$ cat src/rtl/data_memory_arbiter.sv
// rtl/data_memory_arbiter.sv - round-robin arbiter with bounded lock in front of data_memory
module data_memory_arbiter #(
    parameter int WORDSIZE = 64,
    parameter int LOCK_MAX = 16
) (
    input  logic                clk,
    input  logic                rst,
    input  logic                req_valid0,
    input  logic                req_write0,
    input  logic                req_lock0,
    input  logic [WORDSIZE-1:0] req_addr0,
    input  logic [WORDSIZE-1:0] req_wdata0,
    input  logic                req_valid1,
    input  logic                req_write1,
    input  logic                req_lock1,
    input  logic [WORDSIZE-1:0] req_addr1,
    input  logic [WORDSIZE-1:0] req_wdata1,
    output logic                req_ready0,
    output logic                req_ready1,
    output logic                resp_valid0,
    output logic [WORDSIZE-1:0] resp_rdata0,
    output logic                resp_valid1,
    output logic [WORDSIZE-1:0] resp_rdata1,
    output logic [WORDSIZE-1:0] mem_addr,
    output logic [WORDSIZE-1:0] mem_data_input,
    output logic                mem_write_en,
    input  logic [WORDSIZE-1:0] mem_data_output
);

    localparam int LCNT_W = $clog2(LOCK_MAX + 1);
    localparam logic [LCNT_W-1:0] LCNT_MAX = LCNT_W'(LOCK_MAX);

    typedef enum logic [1:0] {
        ARB     = 2'd0,
        LOCKED0 = 2'd1,
        LOCKED1 = 2'd2
    } state_t;

    state_t              state, state_next;
    logic                ptr, ptr_next;
    logic [LCNT_W-1:0]   lcnt, lcnt_next;
    logic                grant0, grant1;

    always_ff @(posedge clk) begin
        if (rst) begin
            state       <= ARB;
            ptr         <= 1'b0;
            lcnt        <= '0;
            resp_valid0 <= 1'b0;
            resp_valid1 <= 1'b0;
            resp_rdata0 <= '0;
            resp_rdata1 <= '0;
        end else begin
            state       <= state_next;
            ptr         <= ptr_next;
            lcnt        <= lcnt_next;
            resp_valid0 <= grant0 && !req_write0;
            resp_valid1 <= grant1 && !req_write1;
            if (grant0 && !req_write0)
                resp_rdata0 <= mem_data_output;
            if (grant1 && !req_write1)
                resp_rdata1 <= mem_data_output;
        end
    end

    always_comb begin
        grant0     = 1'b0;
        grant1     = 1'b0;
        state_next = state;
        ptr_next   = ptr;
        lcnt_next  = lcnt;
        if (!rst) begin
            case (state)
                ARB: begin
                    grant0 = req_valid0 && (!req_valid1 || !ptr);
                    grant1 = req_valid1 && (!req_valid0 || ptr);
                    if (grant0) begin
                        ptr_next = 1'b1;
                        if (req_lock0) begin
                            state_next = LOCKED0;
                            lcnt_next  = LCNT_W'(1);
                        end
                    end
                    if (grant1) begin
                        ptr_next = 1'b0;
                        if (req_lock1) begin
                            state_next = LOCKED1;
                            lcnt_next  = LCNT_W'(1);
                        end
                    end
                end
                LOCKED0: begin
                    lcnt_next = lcnt + 1'b1;
                    // Timeout cycle is a bubble so the other side gets the next ARB slot
                    if (lcnt == LCNT_MAX) begin
                        state_next = ARB;
                        ptr_next   = 1'b1;
                    end else begin
                        grant0 = req_valid0;
                        if (grant0)
                            ptr_next = 1'b1;
                        if (!req_lock0)
                            state_next = ARB;
                    end
                end
                LOCKED1: begin
                    lcnt_next = lcnt + 1'b1;
                    if (lcnt == LCNT_MAX) begin
                        state_next = ARB;
                        ptr_next   = 1'b0;
                    end else begin
                        grant1 = req_valid1;
                        if (grant1)
                            ptr_next = 1'b0;
                        if (!req_lock1)
                            state_next = ARB;
                    end
                end
                default: state_next = ARB;
            endcase
        end
    end

    assign req_ready0 = grant0;
    assign req_ready1 = grant1;

    assign mem_addr       = grant0 ? req_addr0  : (grant1 ? req_addr1  : '0);
    assign mem_data_input = grant0 ? req_wdata0 : (grant1 ? req_wdata1 : '0);
    assign mem_write_en   = (grant0 && req_write0) || (grant1 && req_write1);

endmodule

$ cat config.mk
export PLATFORM = asap7
export DESIGN_NAME = data_memory_arbiter
export DESIGN_NICKNAME = d
export VERILOG_FILES = /design/src/rtl/data_memory_arbiter.sv
export SDC_FILE = /design/constraint.sdc
export NUM_CORES = 1
export LEC_CHECK = 0
export ABC_CLOCK_PERIOD_IN_PS = 580
export BUFFER_PORTS_ARGS = -buffer_cell BUFx2_ASAP7_75t_R
export CAP_MARGIN = 5
export CORE_ASPECT_RATIO = 1.5
export CORE_MARGIN = 1
export CORE_UTILIZATION = 30
export CORNER = TC
export DETAILED_ROUTE_END_ITERATION = 10
export GPL_TIMING_DRIVEN = 1
export PLACE_DENSITY = 0.62
export SYNTH_ARGS = -nofsm -noshare
export SYNTH_HDL_FRONTEND = slang
export SYNTH_SLANG_ARGS = --single-unit
$ cat constraint.sdc
# times in ps, capacitances in fF
create_clock -name clk -period 580 [get_ports clk]
set_input_delay 58 -clock clk [delete_from_list [all_inputs] [get_ports clk]]
set_output_delay 58 -clock clk [all_outputs]
set_load 5 [all_outputs]
==> impl_metrics.json, run 1 <==
{
  "syn_inst": 951,
  "share_of_power_burned_in_combinational_logic_pct": 27.6,
  "number_of_warnings_reported_in_the_yosys_synthesis_log": 1,
  "tritoncts": "done",
  "holdWs_ps": 14.3,
  "endpoint_with_the_worst_hold_slack": "resp_rdata1[55]$_SDFFE_PP0P_",
  "regToRegStartpoint": "state[0]$_SDFFE_PP0P_",
  "timing.reg2reg.setup_slack_ps": 182,
  "via_cell_ratio": 7.34,
  "number_of_buffers_added_on_ports": 588,
  "number_of_global_route_vias_before_repair": 11200,
  "pin_count_of_the_biggest_net_entering_global_routing": 117,
  "worst_r2r_path_depth": 5,
  "critical_path_required_ps": 522,
  "coreArea_um2": 413,
  "clockRootBuffer": "BUFx8_ASAP7_75t_R",
  "worst_path_largest_cell_delay_ps": 78,
  "result_of_the_run": "finished, final reports clean",
  "synth.yosys.seq_area_share_pct": 32.1,
  "cp_data_arrival_time_ps": 497,
  "final_cell_count_no_fill": 1664,
  "power.ir.vdd_worst_uv": 3630,
  "cts.path.max_buffers": 2,
  "total_of_cells_resized_after_clock_tree_synthesis": 0,
  "routed-via-count": 12200,
  "critical_path.reg2reg.endpoint": "resp_rdata0[6]$_SDFFE_PP0P_",
  "tightest_slew_ps": 252,
  "wire_per_inst_um": 3.29,
  "post-synth-top-area-fraction_pct": 32.1,
  "path_cells": "AND4x1 > AO21x2 > AOI211x1 > BUFx10 > AO22x2 > BUFx2",
  "final.fill_count": 2111,
  "netSwitchingPower_uw": 341,
  "power-per-cell-area_mw_per_mm2": 6200,
  "hold_class": "primary input to register",
  "core.rowCount": 92,
  "detail_route.iter0.violations": 211,
  "timing.final.crit_period_ps": 555,
  "clock.fmax_ghz": 1.80,
  "final_nets": 1795,
  "cts.clk_slew.worst_paths_ps": 15,
  "period_share_pct": 95.7,
  "cts.repair_timing.setup_buffer_count": 0,
  "timing.critical_path.fanout_max": 116,
  "clock_power_share_pct": 41.8,
  "global_route_total_overflow": 0,
  "synth_top_cells_by_area": "DFFHQNx1_ASAP7_75t_R 32%, AO211x2_ASAP7_75t_R 12%, AO22x2_ASAP7_75t_R 12%, OA21x2_ASAP7_75t_R 11%, NOR2x1_ASAP7_75t_R 9.1%",
  "cap_viol_max_count": 0,
  "rsz0062_at_grt": "false",
  "tritoncts_num_sinks": 138,
  "mappedNetlistArea_um2": 125,
  "synth_largest_area_cell": "DFFHQNx1_ASAP7_75t_R",
  "die_h_um": 27.0,
  "gp_congestion": 0.779,
  "cts_max_level": 4,
  "final-hold-violation-count": 0,
  "final-setup-viol-count": 0,
  "final-max-slew-violation-count": 0,
  "critical_path_s_slowest_cell": "DFFHQNx1_ASAP7_75t_R",
  "dp.final_hpwl_um": 4220,
  "top_library_cells_by_usage_in_the_layout_fill_and_taps_aside": "590 x BUFx2_ASAP7_75t_R, 138 x INVx1_ASAP7_75t_R, 138 x DFFHQNx1_ASAP7_75t_R",
  "hold_start": "mem_data_output[55]",
  "floorplan.initialDensity_pct": 30.4,
  "synth-seq-cells": 138,
  "mostFrequentLayoutCell": "BUFx2_ASAP7_75t_R",
  "power.share.sequential_pct": 30.7,
  "ioPinCount": 589,
  "groute.usage.overall_pct": 12.4,
  "syn_to_final_growth_pct": 40.5,
  "placed_cell_areas_um2": 167,
  "worst_setup_sp_type": "register",
  "totalNegativeSetupSlack_ps": 0,
  "worst_path_setup_slack_after_routing_ps": 24.9,
  "intPower_uw": 752,
  "worst-setup-path-type": "register to output port",
  "antennaDiodeCount": 0,
  "netSwitchingFraction_pct": 31.2,
  "clk-insertion-delay-late_ps": 79,
  "postSynthNetCount": 1279,
  "slew_headroom_pct": 21.4,
  "area_of_the_die_um2": 506,
  "number_of_buffers_created_by_cts": 17,
  "total_leakage_power_nw": 162,
  "worst_clock_skew_ps": 7.32,
  "place_inst": 1630,
  "critical_path.endpoint_type": "output port",
  "drive_above_1_share_pct": 63.9,
  "finalInstanceArea_um2": 176,
  "drcViolationCount": 0,
  "routed_wl_um": 5470,
  "worst_hold_path.num_cells": 3,
  "syn_area_per_cell_um2": 0.132,
  "detail-route-antenna-nets": 0,
  "die_x_um": 18.7,
  "worst_setup_slack_post_dpl_ps": 121,
  "synth.lib_cells_used.distinct": 31,
  "detail_route.first_pass.iterations": 4,
  "grt_first_pass_wirelength_um": 7480
}
worst max-delay path, delay by kind of cell (launching register included):
kind / cells / cell delay (ps)
and+or+nand+nor: 1 / 54
buffers and inverters: 2 / 88
AOI/OAI and AO/OA: 3 / 144
DFF: 1 / 78
cells by family after synthesis:
group / Yosys count / share of synthesized area, %
fa+ha+maj: 2 / 0.209
xor+xnor: 2 / 0.256
buf+inv: 247 / 11.4
flops: 138 / 32.1
simple gates: 222 / 17.2
compound gates: 340 / 38.9
sequential cells by signal (all words and copies together), names as in the netlist:
signal	count
resp_valid0	1
state	2
resp_rdata0	64
lcnt	5
resp_rdata1	64
resp_valid1	1
ptr	1
Yosys cell counts, drive strengths merged:
master,count
OA211,3
XNOR2,1
OR3,4
NOR2,131
OR5,64
AO32,3
AND5,1
AO22,129
AND2,2
AND3,2
OA21,131
MAJ,2
XOR2,1
OAI21,2
NOR3,1
OA31,2
NAND2,10
NAND3,1
AOI211,2
AOI21,1
OR4,1
BUF,108
DFFHQN,138
AO21,3
AND4,5
INV,139
AO211,64
timing repair:
action / 4_1_cts / 5_1_grt
hold endpoints to repair: 2 / 0
hold buffers: 2 / 0
endpoints found under the setup margin: 0 / 0
metal layers:
layer / global-route usage, % / routed length, um / up-vias
M3: 21.0 / 2180 / 1200
M7: 0 / 0 / -
M4: 9.98 / 1050 / 326
M6: 0 / 5 / 0
M5: 5.16 / 380 / 8
M1: - / - / 4412
M2: 26.0 / 1860 / 6272
cell type report:
type                            instances  area [um^2]  area share (%)
Multi-Input combinational cell        566         70.9            40.2
Timing Repair Buffer                  605         44.8            25.4
Sequential cell                       138         40.2            22.8
Clock buffer                           26         8.24            4.67
Inverter                              139         6.09            3.46
Tap cell                              184         5.37            3.04
Clock inverter                          6        0.598           0.339
how the worst max path moves through the flow:
stage | end | startpoint | slack, ps
floorplan | mem_addr[17] | lcnt[1]$_SDFFE_PP0P_ | 249
global placement | mem_addr[59] | rst | 129
detailed placement | mem_data_input[36] | rst | 121
CTS | mem_data_input[36] | state[0]$_SDFFE_PP0P_ | 51
global route | mem_data_input[36] | state[0]$_SDFFE_PP0P_ | 23
finish | mem_addr[59] | lcnt[0]$_SDFFE_PP0P_ | 25
stage by stage:
stage,total power [mW],util [%]
floorplan,0.537,-
global placement,0.644,40.5
detailed placement,0.644,40.5
CTS,1.10,42.7
global route,1.12,42.7
finish,1.09,42.7
power groups by stage:
| stage | registers [mW] | logic [mW] | clock network, mW |
|---|---|---|---|
| after floorplan | 0.339 | 0.198 | 0 |
| after global placement | 0.343 | 0.301 | 0 |
| after detailed placement | 0.343 | 0.301 | 0 |
| after CTS | 0.335 | 0.302 | 0.461 |
| after global routing | 0.336 | 0.311 | 0.469 |
| final | 0.335 | 0.302 | 0.457 |
(Power assumes the default switching activity.)
==> run 2, diff against run 1 <==
ABC_CLOCK_PERIOD_IN_PS = 494   (was 580)
PLACE_DENSITY = 0.64   (was 0.62)
clock period = 494 ps   (was 580 ps; I/O delays follow)
==> impl_metrics.json, run 2 (same netlist as run 1, synthesis figures left out) <==
{
  "result_of_the_run": "complete, but fails checks",
  "violations": "setup timing",
  "reg.largest.list": "resp_rdata0: 64 flops, resp_rdata1: 64 flops, lcnt: 5 flops",
  "cap_viol_max_count": 0,
  "clock.fmax_ghz": 1.96,
  "drcViolationCount": 0,
  "slew_headroom_pct": 31.5,
  "seq_area_um2": 40.3,
  "final.fill_count": 2100,
  "wl_m2_um": 1870,
  "grt_first_pass_wirelength_um": 7590,
  "antennaDiodeCount": 0,
  "detail_route.iter0.violations": 181,
  "area_of_the_die_um2": 506,
  "timing.critical_path.fanout_max": 93,
  "worst_setup_sp_type": "register",
  "groute.usage.overall_pct": 12.7,
  "critical_path_s_slowest_cell": "DFFHQNx2_ASAP7_75t_R",
  "layout.core_utilization_pct": 42.6,
  "worst-setup-path-type": "register to output port",
  "rsz0062_at_grt": "false",
  "worst_r2r_path_depth": 6,
  "worst_clock_skew_ps": 6.83,
  "top_library_cells_by_usage_in_the_layout_fill_and_taps_aside": "590 x BUFx2_ASAP7_75t_R, 138 x INVx1_ASAP7_75t_R, 137 x DFFHQNx1_ASAP7_75t_R",
  "coreArea_um2": 413,
  "wl_m4_um": 1090,
  "tritoncts": "done",
  "power.ir.vdd_worst_uv": 5250,
  "ioPinCount": 589,
  "die_x_um": 18.7,
  "final-max-slew-violation-count": 0,
  "period_share_pct": 103,
  "cp_data_arrival_time_ps": 460,
  "dp.final_hpwl_um": 4400,
  "worst_setup_slack_post_dpl_ps": 104,
  "final-hold-violation-count": 0,
  "wire_per_inst_um": 3.35,
  "pin_count_of_the_biggest_net_entering_global_routing": 94,
  "detail_route.first_pass.iterations": 4,
  "mostFrequentLayoutCell": "BUFx2_ASAP7_75t_R",
  "power-per-cell-area_mw_per_mm2": 6990,
  "worst_path_setup_slack_after_routing_ps": -15.4,
  "routed-via-count": 12100,
  "timing.final.crit_period_ps": 509,
  "final_nets": 1802,
  "regToRegStartpoint": "lcnt[0]$_SDFFE_PP0P_",
  "cp.depth": 6,
  "critical_path_required_ps": 445,
  "tritoncts_num_sinks": 138,
  "holdWs_ps": 4.74,
  "cts_max_level": 4,
  "number_of_buffers_created_by_cts": 17,
  "gp_congestion": 0.762,
  "drive_above_1_share_pct": 64.2,
  "critical_path.endpoint_type": "output port",
  "worstPathBufferInverterCount": 3,
  "capture_point_of_the_worst_path": "mem_data_input[0]",
  "tightest_slew_ps": 219,
  "multiInputGateArea_um2": 70.9,
  "floorplan.initialDensity_pct": 30.4,
  "detail-route-antenna-nets": 0,
  "core.rowCount": 92,
  "clk-insertion-delay-late_ps": 79,
  "number_of_global_route_vias_before_repair": 11300,
  "final-setup-viol-count": 47,
  "cts.path.max_buffers": 2,
  "routed.top_layer": "M6",
  "crit_path_start": "state[0]$_SDFFE_PP0P_",
  "cts.clk_slew.worst_paths_ps": 16,
  "worst_path_largest_cell_delay_ps": 78,
  "route.m3.wl_um": 2270,
  "gate_family_responsible_for_the_most_delay_along_the_worst_path": "buffers and inverters",
  "clockRootBuffer": "BUFx8_ASAP7_75t_R",
  "critical_path.reg2reg.endpoint": "resp_rdata1[23]$_SDFFE_PP0P_",
  "die_h_um": 27.0,
  "cts.repair_timing.setup_buffer_count": 0,
  "global_route_total_overflow": 0,
  "routed_wl_um": 5590,
  "timing.reg2reg.setup_slack_ps": 109,
  "path_cells": "INVx1 > NAND3x1 > AND4x1 > BUFx10 > AO22x2 > BUFx2",
  "number_of_buffers_added_on_ports": 588,
  "syn_to_final_growth_pct": 40.3,
  "total_leakage_power_nw": 162,
  "hold_class": "primary input to register",
  "via_cell_ratio": 7.27
}
-- run 2: cell types whose count changed in the layout (fill, tap and decap cells not counted), sizes merged --
cell / delta
BUF: +8
INV: -1
-- run 2: layout make-up --
cell class	instances	area share, %
sequential	138	22.9
inverter	139	3.46
timing repair buffer	612	25.8
clock buffer	27	4.25
multi-input combinational	566	40.3
clock inverter	5	0.248
tap	184	3.05
-- run 2: worst min-delay path by stage --
stage / from / to / slack, ps / cells after the start
4_1_cts: mem_data_output[1] / resp_rdata1[1]$_SDFFE_PP0P_ / 4 / 3
6_report: mem_data_output[56] / resp_rdata1[56]$_SDFFE_PP0P_ / 5 / 3
3_3_place_gp: lcnt[4]$_SDFFE_PP0P_ / lcnt[4]$_SDFFE_PP0P_ / 70 / 1
2_1_floorplan: req_lock0 / state[0]$_SDFFE_PP0P_ / 51 / 1
5_1_grt: mem_data_output[1] / resp_rdata1[1]$_SDFFE_PP0P_ / 1 / 3
3_5_place_dp: lcnt[4]$_SDFFE_PP0P_ / lcnt[4]$_SDFFE_PP0P_ / 69 / 1
-- run 2: power breakdown --
part | internal (mW) | switching, mW
Clock | 0.322 | 0.161
Combinational | 0.146 | 0.207
Sequential | 0.372 | 0.0213
-- run 2: through the flow --
| step | TNS (ps) | instances | power (mW) | area [um^2] |
|---|---|---|---|---|
| 3_5_place_dp | 0 | 1637 | 0.755 | 168 |
| 4_1_cts | 0 | 1671 | 1.24 | 176 |
| 6_report | -465 | 1671 | 1.23 | 176 |
| 3_3_place_gp | 0 | 1637 | 0.754 | 168 |
| 5_1_grt | 0 | 1671 | 1.26 | 176 |
| 2_1_floorplan | 0 | 951 | 0.630 | 125 |
-- run 2: tightest hold or removal path, stage by stage --
cell and delay, ps:
BUFx2_ASAP7_75t_R 16, AO211x2_ASAP7_75t_R 18, OA21x2_ASAP7_75t_R 15
-- run 2: layer usage --
metal | up-vias | global-route usage [%]
M3 | 1196 | 21.8
M1 | 4426 | -
M5 | 2 | 4.88
M2 | 6204 | 26.0
M4 | 321 | 10.9
M6 | 0 | 0
M7 | - | 0
-- run 2: repair_timing --
| action | in CTS | in global routing |
|---|---|---|
| gates resized for setup | 0 | 1 |
| endpoints found under the setup margin | 0 | 60 |
| hold endpoints to repair | 2 | 0 |
| hold buffers | 2 | 0 |
